## src/rtl/prog_loader.sv

```systemverilog
// rtl/prog_loader.sv - byte-stream program loader writing 32-bit words into instruction memory
module prog_loader #(
    parameter int ADDR_W = 9,
    parameter int DEPTH  = 512
) (
    input  logic              clk,
    input  logic              rst,
    input  logic              in_valid,
    input  logic [7:0]        in_data,
    input  logic              in_last,
    output logic              in_ready,
    output logic [ADDR_W-1:0] a,
    output logic [31:0]       d,
    output logic              we,
    output logic              exec,
    output logic [ADDR_W:0]   words,
    output logic              err
);

    typedef enum logic [1:0] {
        LOAD  = 2'd0,
        WRITE = 2'd1,
        RUN   = 2'd2,
        ERR   = 2'd3
    } state_t;

    localparam logic [ADDR_W:0] DEPTH_W = (ADDR_W + 1)'(DEPTH);

    state_t            state_q;
    logic [31:0]       asm_q;
    logic [31:0]       asm_d;
    logic [1:0]        idx_q;
    logic              last_q;
    logic              ready_q;
    logic              we_q;
    logic              exec_q;
    logic              err_q;
    logic [ADDR_W-1:0] a_q;
    logic [31:0]       d_q;
    logic [ADDR_W:0]   words_q;

    // Big-endian placement: byte index 0 lands in the most significant byte.
    always_comb begin
        asm_d = asm_q;
        case (idx_q)
            2'd0:    asm_d[31:24] = in_data;
            2'd1:    asm_d[23:16] = in_data;
            2'd2:    asm_d[15:8]  = in_data;
            default: asm_d[7:0]   = in_data;
        endcase
    end

    always_ff @(posedge clk) begin
        if (rst) begin
            state_q <= LOAD;
            asm_q   <= '0;
            idx_q   <= '0;
            last_q  <= 1'b0;
            ready_q <= 1'b1;
            we_q    <= 1'b0;
            exec_q  <= 1'b0;
            err_q   <= 1'b0;
            a_q     <= '0;
            d_q     <= '0;
            words_q <= '0;
        end else begin
            case (state_q)
                LOAD: begin
                    if (in_valid) begin
                        if (words_q == DEPTH_W) begin
                            state_q <= ERR;
                            ready_q <= 1'b0;
                            err_q   <= 1'b1;
                        end else if (idx_q == 2'd3 || in_last) begin
                            // Unfilled low bytes of a short final word are still zero in asm_q.
                            state_q <= WRITE;
                            ready_q <= 1'b0;
                            we_q    <= 1'b1;
                            a_q     <= words_q[ADDR_W-1:0];
                            d_q     <= asm_d;
                            last_q  <= in_last;
                        end else begin
                            asm_q <= asm_d;
                            idx_q <= idx_q + 2'd1;
                        end
                    end
                end
                WRITE: begin
                    we_q    <= 1'b0;
                    words_q <= words_q + 1'b1;
                    asm_q   <= '0;
                    idx_q   <= '0;
                    if (last_q) begin
                        state_q <= RUN;
                        exec_q  <= 1'b1;
                    end else begin
                        state_q <= LOAD;
                        ready_q <= 1'b1;
                    end
                end
                RUN: begin
                    state_q <= RUN;
                end
                default: begin
                    state_q <= ERR;
                end
            endcase
        end
    end

    // Reset gates ready directly so no byte is taken while rst is held.
    assign in_ready = ready_q & ~rst;
    assign a        = a_q;
    assign d        = d_q;
    assign we       = we_q;
    assign exec     = exec_q;
    assign words    = words_q;
    assign err      = err_q;

endmodule

```

## config.mk

```make
export PLATFORM = ihp-sg13g2
export DESIGN_NAME = prog_loader
export DESIGN_NICKNAME = d
export VERILOG_FILES = /design/src/rtl/prog_loader.sv
export SDC_FILE = /design/constraint.sdc
export NUM_CORES = 1
export LEC_CHECK = 0
export BUFFER_PORTS_ARGS = -buffer_cell sg13g2_buf_2
export CAP_MARGIN = 20
export CELL_PAD_IN_SITES_DETAIL_PLACEMENT = 0
export CELL_PAD_IN_SITES_GLOBAL_PLACEMENT = 1
export CORE_UTILIZATION = 51
export CTS_CLUSTER_DIAMETER = 60
export CTS_CLUSTER_SIZE = 7
export DETAILED_ROUTE_END_ITERATION = 6
export PLACE_DENSITY_LB_ADDON = 0.1
export SETUP_SLACK_MARGIN = 0.1
export SYNTH_ARGS = -nofsm -noshare
export SYNTH_HDL_FRONTEND = slang
export SYNTH_SLANG_ARGS = --single-unit
```

## constraint.sdc

```tcl
create_clock -name clk -period 1.6 [get_ports clk]
set_input_delay 0 -clock clk [delete_from_list [all_inputs] [get_ports clk]]
set_output_delay 0 -clock clk [all_outputs]
set_load 0.03 [all_outputs]
```

=== After elaboration in Yosys (flattened, before gate mapping) ===
Index checks and enable logic that the tools add are counted.

* Muxes and demuxes: 26
* Reduce and logical (&&, ||, !) cells: 12
* $add $sub $neg: 2
* Bitwise logic cells: 3
* Equal/unequal tests: 12

{| class="wikitable"
|+ Operator list
! cell !! number
|-
| $mux 32 || 3
|-
| $pmux 32 s2 || 1
|-
| $mux 8 || 4
|-
| $reduce_and 4->1 || 4
|-
| $mux 2 || 7
|-
| $add 10x1->10 const B || 1
|-
| $eq 10x10->1 const B || 1
|-
| $ne 2x2->1 const B || 5
|-
| $mux 1 || 7
|-
| $eq 2x2->1 const B || 3
|-
| $pmux 2 s3 || 1
|-
| $eq 2x1->1 const B || 2
|-
| $logic_not 2->1 || 2
|-
| $pmux 1 s2 || 2
|-
| $pmux 2 s2 || 1
|-
| $reduce_and 2->1 || 2
|-
| $ne 3x3->1 const B || 1
|-
| $reduce_and 3->1 || 1
|-
| $reduce_or 3->1 || 1
|-
| $add 2x1->2 const B || 1
|-
| $not 1->1 || 2
|-
| $reduce_bool 2->1 || 1
|-
| $and 1x1->1 || 1
|-
| $logic_or 1x1->1 || 1
|}

* Word-level logic and storage cells: 66
* Register bits after elaboration: 92

=== Logic depth before layout (Yosys ltp) ===
Gate-level depths: netlist (run 1).

* Depth after elaboration: 7
* Gate-level depth with buffers: 8

=== Least setup slack after synthesis (run 1) ===
Ideal clock, no wire load.

* Path kind: flip-flop to flip-flop
* Start point: register words_q[0], in the netlist words[0]
* End point: register words_q[9], in the netlist words[9]
* Clock period less this slack: 1.160 ns
* Cell stages (with the launch flop): 8
* Setup slack: 0.440 ns
* Data arrival time: 1.031 ns
* Library setup time: 0.129 ns
* Cell sequence: dfrbpq_1 -> buf_8 -> nand3b_1 -> buf_2 -> or4_1 -> buf_2 -> or4_1 -> a21oi_1

* Word-level cells in the longest chain between the ends: 1

{| class="wikitable"
|+ RTL lines
! what !! RTL line !! RTL
|-
| from (decl) || 40 || <nowiki>logic [ADDR_W:0] words_q;</nowiki>
|-
| from (signal assigned) || 90 || <nowiki>words_q <= words_q + 1'b1;</nowiki>
|-
| $add 10x1->10 || 90 ||
|}

Every way passes these cells.
A chain may end at the register's enable or synchronous reset.

=== Worst setup path in the final report (run 1) ===
* Start point: register words_q[2], in the netlist words[2]
* End point: register d_q[16], in the netlist d[16]

* Word-level cells in the longest chain between the ends: 3

{| class="wikitable"
|+ RTL lines
! what !! RTL line !! RTL
|-
| $eq 10x10->1 || 70 || <nowiki>if (words_q == DEPTH_W) begin</nowiki>
|-
| $not 1->1 (no line) || -- ||
|-
| $reduce_and 4->1 (no line) || -- ||
|-
| to (signal assigned) || 80 || <nowiki>d_q <= asm_d;</nowiki>
|-
| to (decl) || 39 || <nowiki>logic [31:0] d_q;</nowiki>
|}

Every way passes these cells.

==> summary.md, run 1 <==
| Metric | Value |
|---|---|
| R2R Setup Slk | `240 ps` |
| Initial antenna violation count | `0` |
| Total GRT Usage | `7.85%` |
| DRC Markers | `0` |
| Worst Path Required | `1800 ps` |
| CP max stage delay | `240 ps` |
| Layout cell share with drive strength beyond 1 | `20.8%` |
| Final TNS setup | `0 ps` |
| Gr ovfl total | `0` |
| Crit start category | `flip-flop` |
| Hold Path Stages | `3` |
| WHS Endpoint | `asm_q[29]` |
| Post-synth cell types | `31` |
| Crit Path Max Fanout | `8` |
| Worst Path Arrival | `1560 ps` |
| CORE AREA | `0.0168 mm2` |
| Metal4 Usage GRT | `0%` |
| Worst path slowest cell | `dfrbpq_1` |
| Starting density of the core | `52.3%` |
| # H-tree levels | `4` |
| Max-fanout violation count | `1` |
| Setup-failing EPs final | `0` |
| Avg WL per Cell | `24.3 um` |
| Fin util | `61.3%` |
| WHS | `18.9 ps` |
| Cells along the critical path | `nor4_2 -> and4_1 -> buf_1 -> buf_1 -> nor3_1 -> nor3_1` |
| Avg Inst Size Synth | `19.5 um2` |
| Synth Instances | `451` |
| Synth warn | `1` |
| Area growth, synth to finish | `17.3%` |
| FMAX | `0.734 GHz` |
| DRT iter0 DRCs | `189` |
| Reg2reg end | `d[16]` |
| Yosys reg bits | `92` |
| Post-route ant nets | `0` |
| CTS tree | `done` |
| CTS root buf | `buf_4` |
| RSZ-0062 raised after global routing | `false` |
| Setup crit end kind | `flip-flop` |
| Worst Hold Class | `input pin to flip-flop` |
| FF-to-FF path depth | `6` |
| CTS Buffer Depth | `2` |
| DRT Pass-1 Iters | `4` |
| Final Hold Viols | `0` |
| Status | `complete, but fails checks` |
| Failing checks | `fanout limit` |
| FF-to-FF Start | `words[2]` |
| Dpl ws | `254 ps` |
| Largest net degree at the start of global routing | `17` |
| Pwr dens | `490 mW/mm2` |
| Die H | `166 um` |
| Post-CTS Hold Fix Bufs | `8` |
| Crit path kind | `flip-flop to flip-flop` |
| Gr busiest metal | `Metal2` |
| Site Rows | `34` |
| Min Tclk post-route | `1360 ps` |
| Worst-Margin Slew | `337 ps` |
| Metal3 GRT Util | `12.2%` |
| Largest area contributor in the netlist | `dfrbpq_1` |
| Die X | `166 um` |
| Setup Fix Bufs, Post-CTS | `0` |
| Peak supply drop | `12,300 uV` |
| First-pass GRT wire length | `25,100 um` |
| N_diodes | `0` |
| Total Wirelength | `15,700 um` |
| Vias per Instance | `5.58` |
| Post_cts resized | `0` |
| Max-slew violation count | `0` |
| Final RePlAce weighted congestion | `0.497` |
| Max-cap violations | `0` |
| Worst-path clk slew | `40 ps` |
| Nets | `655` |
| Vias in the first global route | `3,816` |
| Final Cycle Share | `85.1%` |
| Fill count | `892` |
| Die area | `0.0277 mm2` |
| Final HPWL DP | `12,100 um` |
| Seq/Total Area, Yosys | `51.2%` |
| Worst path top cell family by delay | `simple AND/OR/NAND/NOR gates` |
| Clock skew | `4.93 ps` |
| Tapcell Cnt | `0` |
| Hold Path Origin | `in_data[5]` |
| Clk Latency, worst-skew pair | `340 ps` |
| Yosys top cell area share | `51.2%` |
| Lkg Pwr | `0.459 uW` |
| Worst path bufs/invs | `2` |
| Metal2 Use GR | `20.1%` |
| Slew HR | `86.5%` |
| Setup ws final | `238 ps` |
| Via count | `3,596` |
| Synthesized cell area | `0.00880 mm2` |
| Sink Count | `92` |
| # IOs | `67` |
| Total Power | `5060 uW` |
| Synth top area cells | `dfrbpq_1, mux2_1, nor3_1, buf_8, a21oi_2` |
| Number of I/O port buffers | `66` |
| CTS buffer count | `17` |
layer usage:
metal | wire, um | vias to the layer above
Metal1 | - | 1942
Metal2 | 8660 | 1607
Metal3 | 6810 | 47
Metal4 | 210 | 0
Metal5 | 0 | -
worst reg2reg max path, stage delays in order, from the launching register on:
cell      delay, ps
dfrbpq_1        240
nor4_2          180
and4_1          220
buf_1           200
buf_1           200
nor3_1           90
nor3_1          100
power breakdown:
group          total, uW  switching [uW]  internal [uW]
logic                449             269            180
registers           3260            41.7           3220
clock network       1350             590            762
metrics by stage:
step,cell area (um2),instances
3_3_place_gp,9760,615
2_1_floorplan,9460,542
5_1_grt,10300,645
3_5_place_dp,9760,615
6_report,10300,645
4_1_cts,10300,644
synthesized netlist by cell type:
cell type  instances
mux2_1            52
buf_1             12
inv_1              7
nor2_2             1
a21oi_1           22
nor3_1            60
nor4_2             2
buf_4              4
nor2b_1            7
nand2_1            7
or3_1              1
nor3_2             6
a21o_1             4
xnor2_1            5
nand4_1            8
nor2_1            16
xor2_1             2
buf_2             10
or4_1              2
dfrbpq_1          92
and2_1            39
tiehi              1
a21oi_2           31
and3_1             1
and4_1             2
nand2b_2           1
nand3b_1           1
nand3_1           15
or2_1              1
o21ai_1           19
buf_8             20
logic make-up after synthesis:
logic type	after synthesis	synth area share, %
compound gates	76	9.92
buf+inv	53	8.47
xor+xnor	7	1.15
simple gates	170	18.4
mux	52	10.7
other cells	1	0.0825
flops	92	51.2
worst max-delay path by stage:
stage               startpoint        to  slack, ps  depth (start not counted)
CTS                   words[2]     d[16]        240                          6
detailed placement    words[2]      d[9]        250                          7
floorplan             words[0]  words[9]        440                          7
finish                words[2]     d[16]        240                          6
global route          words[2]     d[16]        100                          6
global placement      words[2]     d[21]        300                          6
cells in the final DEF, fill, tap and decap left out, drive strengths merged:
cell	instances
nor2	17
xnor2	5
and4	2
nand4	8
or4	2
tiehi	92
nand2	7
inv	11
buf	136
dlygate4sd3	9
xor2	2
or3	1
mux2	52
o21ai	19
and3	1
nand3	15
nor3	66
or2	1
a21oi	53
nand2b	1
nor4	2
a21o	4
and2	39
dfrbpq	92
nand3b	1
nor2b	7
layout make-up:
class	count	area (um2)	share of cell area, %
clock inverters	4	21.8	0.211
multi-input cells	305	3540	34.3
tie cells	92	668	6.47
inverters	7	38.1	0.369
clock buffers	17	392	3.80
repair buffers	128	1150	11.2
flip-flops and latches	92	4510	43.7
sequential cells by signal, indices dropped and copies added, names as in the netlist:
name and count:
ready_q 1, d 32, idx_q 2, err 1, state_q 2, words 10
exec 1, a 9, last_q 1, we 1, asm_q 32
Note: power is estimated with default switching activity, not from simulation.
==> run 2: changes to the inputs <==
Settings changed: ABC_AREA set to 1, CORE_UTILIZATION 51 to 49.
==> run 2 against run 1 <==
Compared with the run above: the run still ends with fanout limit unresolved; worst setup slack improved by 49 ps; synthesized cell count up 14%; clock skew shrank 0.76 ps; maximum frequency up 3.7%; first-iteration DRC count fell by 27%; clock power barely moved; critical path depth up 3; core utilization is 0.093 points higher; via count grew 2.3%; count of clock-buffer cells in the layout is the same; critical path type unchanged; critical endpoint is now d[6]; highest routed layer unchanged.
==> summary.md, run 2 <==
| Metric | Value |
|---|---|
| Max-cap violations | `0 (unchanged)` |
| Yosys top cell area share | `54.3% (+3.1 points)` |
| Initial antenna violation count | `0 (unchanged)` |
| Reg2reg end | `d[6]` |
| CORE AREA | `0.0167 mm2 (-1.1%)` |
| Worst Hold Class | `input pin to flip-flop` |
| Avg Inst Size Synth | `16.1 um2 (-17%)` |
| Yosys reg bits | `92 (unchanged)` |
| DRC Markers | `0 (unchanged)` |
| Most frequent cells in the layout | `dfrbpq_1, tiehi, nand2_1, buf_2, inv_1` |
| Slew HR | `89.9% (+3.3 points)` |
| Vias in the first global route | `3,960 (+3.8%)` |
| Synthesized cell area | `0.00829 mm2 (-5.8%)` |
| Clock skew | `4.17 ps (-0.759 ps)` |
| FF-to-FF Start | `words[6]` |
| Site Rows | `34 (unchanged)` |
| Dpl ws | `272 ps (+17.9 ps)` |
| Setup crit end kind | `flip-flop` |
| Register area | `0.00451 mm2 (unchanged)` |
| CTS root buf | `buf_4` |
| R2R Setup Slk | `290 ps (+50 ps)` |
| Largest net degree at the start of global routing | `17 (unchanged)` |
| Critical Path Source | `words[6]` |
| Lkg Pwr | `0.449 uW (-2.1%)` |
| Pwr dens | `487 mW/mm2 (-0.70%)` |
| FF-to-FF path depth | `9 (+3)` |
| CTS Buffer Depth | `2 (unchanged)` |
| Metal3 wire length | `6400 um (-5.9%)` |
| Worst-path clk slew | `30 ps (about the same)` |
| Worst-Margin Slew | `254 ps (-83.4 ps)` |
| Max-fanout violation count | `1 (unchanged)` |
| Via count | `3,678 (+2.3%)` |
| Area of the multi-input gates | `0.00316 mm2 (-11%)` |
| Nets | `736 (+12%)` |
| Final Hold Viols | `0 (unchanged)` |
| Fin util | `61.4% (+0.093 points)` |
| Final RePlAce weighted congestion | `0.491 (-1.2%)` |
| Most common cell in the synthesized netlist | `dfrbpq_1` |
| Setup ws final | `287 ps (+48.6 ps)` |
| Seq/Total Area, Yosys | `54.3% (+3.1 points)` |
| Min Tclk post-route | `1310 ps (-48.6 ps)` |
| Clk Latency, worst-skew pair | `330 ps (about the same)` |
| Sink Count | `92 (unchanged)` |
| # H-tree levels | `4 (unchanged)` |
| Crit start category | `flip-flop` |
| Die X | `165 um (-0.76%)` |
| Final TNS setup | `0 ps (unchanged)` |
| Peak supply drop | `5820 uV (-53%)` |
| WHS | `45.0 ps (+26.2 ps)` |
| First-pass GRT wire length | `25,000 um (-0.32%)` |
| CTS tree | `done` |
| Metal2 WL | `8850 um (+2.3%)` |
| Vias per Instance | `5.07 (-9.1%)` |
| Synth top area cells | `dfrbpq_1, nand2_1, a21oi_2, a21oi_1, nand2_2` |
| Synth cell count leaders | `dfrbpq_1, nand2_1, inv_1` |
| N_diodes | `0 (unchanged)` |
| Worst Path Arrival | `1520 ps (-40 ps)` |
| Post-route ant nets | `0 (unchanged)` |
| Setup Fix Bufs, Post-CTS | `0 (unchanged)` |
| Gr ovfl total | `0 (unchanged)` |
| Area post-placement | `0.00965 mm2 (-1.2%)` |
| Max-slew violation count | `0 (unchanged)` |
| Avg WL per Cell | `21.3 um (-12%)` |
| Status | `complete, but fails checks` |
| Metal4 WL | `196 um (-6.7%)` |
| Total Wirelength | `15,500 um (-1.4%)` |
| WHS Endpoint | `d[1]` |
| Total GRT Usage | `8.12% (+0.27 points)` |
| Post-synth cell types | `22 (-29%)` |
| Crit path kind | `flip-flop to flip-flop` |
| DRT iter0 DRCs | `138 (-27%)` |
| Layout cell share with drive strength beyond 1 | `23.8% (+3.1 points)` |
| Synth warn | `1 (unchanged)` |
| Number of I/O port buffers | `66 (unchanged)` |
| Largest area contributor in the netlist | `dfrbpq_1` |
| Die area | `0.0273 mm2 (-1.5%)` |
| Fill count | `917 (+2.8%)` |
| # IOs | `67 (unchanged)` |
| Finished Cell Area | `0.0102 mm2 (-0.95%)` |
| RSZ-0062 raised after global routing | `false` |
| Tapcell Cnt | `0 (unchanged)` |
| Synth Instances | `515 (+14%)` |
| Crit Path Max Fanout | `8 (unchanged)` |
| Failing checks | `fanout limit` |
| Die H | `165 um (-0.76%)` |
| Hold Path Stages | `5 (+2)` |
| Final HPWL DP | `12,100 um (-0.14%)` |
| Top_reg_cell synth | `dfrbpq_1` |
| FMAX | `0.762 GHz (+3.7%)` |
| DRT Pass-1 Iters | `4 (unchanged)` |
| Worst Path Required | `1800 ps (about the same)` |
| CTS buffer count | `17 (unchanged)` |
| Final Cycle Share | `82.1% (-3.0 points)` |
| Area growth, synth to finish | `23.3%` |
| Hold Path Origin | `in_data[1]` |
| Starting density of the core | `49.8% (-2.5 points)` |
| Setup-failing EPs final | `0 (unchanged)` |
==> run 2: per-stage QoR <==
stage	power [uW]	std cells
2_1_floorplan	3540	606
3_3_place_gp	3650	695
3_5_place_dp	3660	695
4_1_cts	5010	726
5_1_grt	5160	726
6_report	4980	726
==> run 2: kinds of logic (layout without fill, tap and decap cells) <==
group	Yosys count	count (layout)	synth area share, %
AO/OA/AOI/OAI	115	115	14.5
other	1	92	0.0875
AND/OR/NAND/NOR	222	222	23.6
buffers and inverters	85	205	7.46
flip-flops	92	92	54.3
==> run 2: power by group <==
part           total [uW]  internal [uW]  switching (uW)
sequential           3230           3200            26.0
clock                1340            761             578
combinational         410            139             271
==> run 2: how the worst max path moves through the flow <==
stage	end	slack, ps	cells after the start
4_1_cts	d[6]	260	9
6_report	d[6]	290	9
5_1_grt	d[6]	130	9
3_3_place_gp	d[10]	320	9
3_5_place_dp	d[6]	270	9
2_1_floorplan	a[7]	440	9
==> run 2: per-layer routing <==
metal	vias up	GRT usage [%]	part of all wire, %
Metal3	35	12.3	41
Metal4	0	0.0677	1.3
Metal1	2050	-	-
Metal2	1593	21.0	57
Metal5	-	0	0
==> run 2: final cells by class <==
cell class | count | share of cell area [%]
clock buffers | 17 | 3.83
clock inverters | 4 | 0.213
inverters | 58 | 3.12
multi-input cells | 337 | 30.9
flip-flops and latches | 92 | 44.1
tie cells | 92 | 6.53
repair buffers | 126 | 11.3
==> run 2: timing repair <==
item                                   CTS  global route
endpoints found under the hold margin   15             0
resized for setup                        0             0
setup endpoints to repair                0             0
hold buffers                            10             0
==> run 2: worst max-delay path, stage by stage, from the launching register on <==
cell and delay (ps):
dfrbpq_1 200, inv_1 70, nand2_1 80, nor3_2 80, nand2_2 110, nand4_1 70, buf_1 180, buf_1 200
nand2_1 110, a21oi_2 80
==> run 3: changes to the inputs <==
Settings changed: CORE_UTILIZATION 49 to 46.
Clock period 1.6 ns to 1.35 ns, I/O delays scaled along.
==> run 3 against run 2 <==
Compared with the run above: the flow still finishes with violations (fanout limit); worst hold slack lost 36 ps; cell area grew 2.8%; non-clock buffer count increased by 20; flip-flop and latch count unchanged; clock power grew 19%; sequential share of layout area is 1.1 points lower; global-route usage is 0.36 points lower; highest routed layer unchanged; total power up 20%; clock skew is 1.6 ps lower; die area is 5.1% higher; count of clock-buffer cells in the layout unchanged; via count up 2.5%.
==> summary.md, run 3 (synthesized netlist as in run 2, its figures left out) <==
| Metric | Value |
|---|---|
| Status | `complete, but fails checks` |
| Failing checks | `fanout limit` |
| CTS tree | `done` |
| Most frequent cells in the layout | `tiehi, dfrbpq_1, buf_2` |
| Via count | `3,770 (+2.5%)` |
| Worst-path clk slew | `40 ps (about the same)` |
| Number of I/O port buffers | `66 (unchanged)` |
| Site Rows | `35 (+2.9%)` |
| Layout cell share with drive strength beyond 1 | `26.5% (+2.7 points)` |
| Area of the multi-input gates | `0.00317 mm2 (+0.34%)` |
| Lkg Pwr | `0.497 uW (+11%)` |
| RSZ-0062 raised after global routing | `true` |
| CTS buffer count | `17 (unchanged)` |
| Clock skew | `2.54 ps (-1.63 ps)` |
| CTS Buffer Depth | `2 (unchanged)` |
| Max-slew violation count | `0 (unchanged)` |
| Reg power frac | `64.3% (-0.6 points)` |
| Crit path kind | `flip-flop to flip-flop` |
| Worst Path Required | `1560 ps (-240 ps)` |
| Crit Path Max Fanout | `5 (-3)` |
| Largest net degree at the start of global routing | `17 (unchanged)` |
| Final HPWL DP | `12,100 um (-0.23%)` |
| Area post-placement | `0.00972 mm2 (+0.73%)` |
| First-pass GRT wire length | `25,200 um (+0.83%)` |
| Die H | `169 um (+2.5%)` |
| Worst-Margin Slew | `233 ps (-20.5 ps)` |
| Avg WL per Cell | `21.1 um (-1.1%)` |
| Power Internal | `4890 uW (+19%)` |
| Setup-failing EPs final | `0 (unchanged)` |
| Most common cell after layout, fill and taps aside | `tiehi` |
| Clk Latency, worst-skew pair | `340 ps (about the same)` |
| Worst Hold Class | `input pin to flip-flop` |
| Nets | `756 (+2.7%)` |
| Vias per Instance | `5.05 (-0.25%)` |
| Crit start category | `flip-flop` |
| # H-tree levels | `4 (unchanged)` |
| Final Cycle Share | `88.0% (+5.9 points)` |
| Clk pwr share | `26.9% (about the same)` |
| DRT Pass-1 Iters | `4 (unchanged)` |
| Post-route ant nets | `0 (unchanged)` |
| Peak supply drop | `6360 uV (+9.2%)` |
| DRC Markers | `0 (unchanged)` |
| FMAX | `0.842 GHz (+11%)` |
| Logic pwr share | `8.9% (+0.7 points)` |
| # IOs | `67 (unchanged)` |
| Fill count | `1,001 (+9.2%)` |
| Gr ovfl total | `0 (unchanged)` |
| Max-fanout violation count | `1 (unchanged)` |
| Sink Count | `92 (unchanged)` |
| Setup crit end kind | `flip-flop` |
| Pwr dens | `566 mW/mm2 (+16%)` |
| Psw | `1050 uW (+21%)` |
| Final RePlAce weighted congestion | `0.481 (-1.9%)` |
| Slew HR | `90.7% (+0.82 points)` |
| Max-cap violations | `0 (unchanged)` |
| DRT iter0 DRCs | `170 (+23%)` |
| Finished Cell Area | `0.0105 mm2 (+2.8%)` |
| Net Sw Frac | `17.7% (+0.15 points)` |
| Vias in the first global route | `3,970 (+0.25%)` |
| CTS root buf | `buf_4` |
| Tapcell Cnt | `0 (unchanged)` |
| CORE AREA | `0.0177 mm2 (+6.4%)` |
| Worst Path Arrival | `1400 ps (-120 ps)` |
| Die X | `169 um (+2.5%)` |
| Initial antenna violation count | `0 (unchanged)` |
| Total GRT Usage | `7.76% (-0.36 points)` |
| Die area | `0.0287 mm2 (+5.1%)` |
| Area growth, synth to finish | `26.8%` |
| Register area | `0.00452 mm2 (+0.24%)` |
| Min Tclk post-route | `1190 ps (-125 ps)` |
| N_diodes | `0 (unchanged)` |
| Total Wirelength | `15,700 um (+1.6%)` |
| Final Hold Viols | `0 (unchanged)` |
| Starting density of the core | `46.8% (-3.0 points)` |
| Final TNS setup | `0 ps (unchanged)` |
==> run 3: area by class of cell <==
class / instances / area share [%]
sequential: 92 / 43.0
inverter: 58 / 3.05
timing repair buffer: 146 / 13.5
tie: 92 / 6.35
clock buffer: 17 / 3.73
multi-input combinational: 337 / 30.2
clock inverter: 4 / 0.207
==> run 3: stage by stage <==
step	hold slack [ps]	total power, uW	worst slack, ps	std cells	utilization [%]
5_1_grt	19.6	6170	71.3	746	59.3
3_3_place_gp	184	4340	107	696	54.8
6_report	8.92	5950	162	746	59.3
3_5_place_dp	188	4350	60.6	696	54.8
2_1_floorplan	110	4190	194	606	-
4_1_cts	6.54	5970	102	732	58.4
==> run 3: power by group through the flow <==
stage	Sequential, uW	Clock, uW	Combinational, uW
after floorplan	3890	0	302
after global placement	3860	0	477
after detailed placement	3860	0	482
after CTS	3820	1640	506
after global routing	3830	1750	590
final	3820	1600	527
==> run 3: layer usage <==
layer	vias up	wire length, um	share of wire [%]	track usage [%]
Metal5	-	0	0	0
Metal3	83	6420	41	11.5
Metal2	1591	8820	56	20.2
Metal4	0	472	3.0	0.446
Metal1	2096	-	-	-
==> run 3: worst max-delay path, cell delays in order, from the launching register on <==
cell and delay [ps]:
dfrbpq_2 200, inv_2 40, nand2_2 60, nor3_2 80, nand2_2 110, nand3_1 90, buf_1 80, buf_1 60
buf_1 70, buf_1 70, buf_1 80, nand3_1 70, o21ai_1 40
==> run 3: worst paths after layout <==
| kind | start | end | slack, ps | depth (start not counted) |
|---|---|---|---|---|
| max | words[6] | we | 160 | 12 |
| min | in_data[0] | d[0] | 9 | 5 |
| max reg2reg | words[6] | we | 160 | 12 |
| min reg2reg | asm_q[0] | asm_q[0] | 270 | 2 |
==> run 3: repair_timing <==
item | in CTS | in global routing
hold buffers | 10 | 0
endpoints found under the hold margin | 24 | 0
endpoints found under the setup margin | 30 | 70
setup buffers | 5 | 14
resized for setup | 3 | 16
pin swaps | 2 | 6
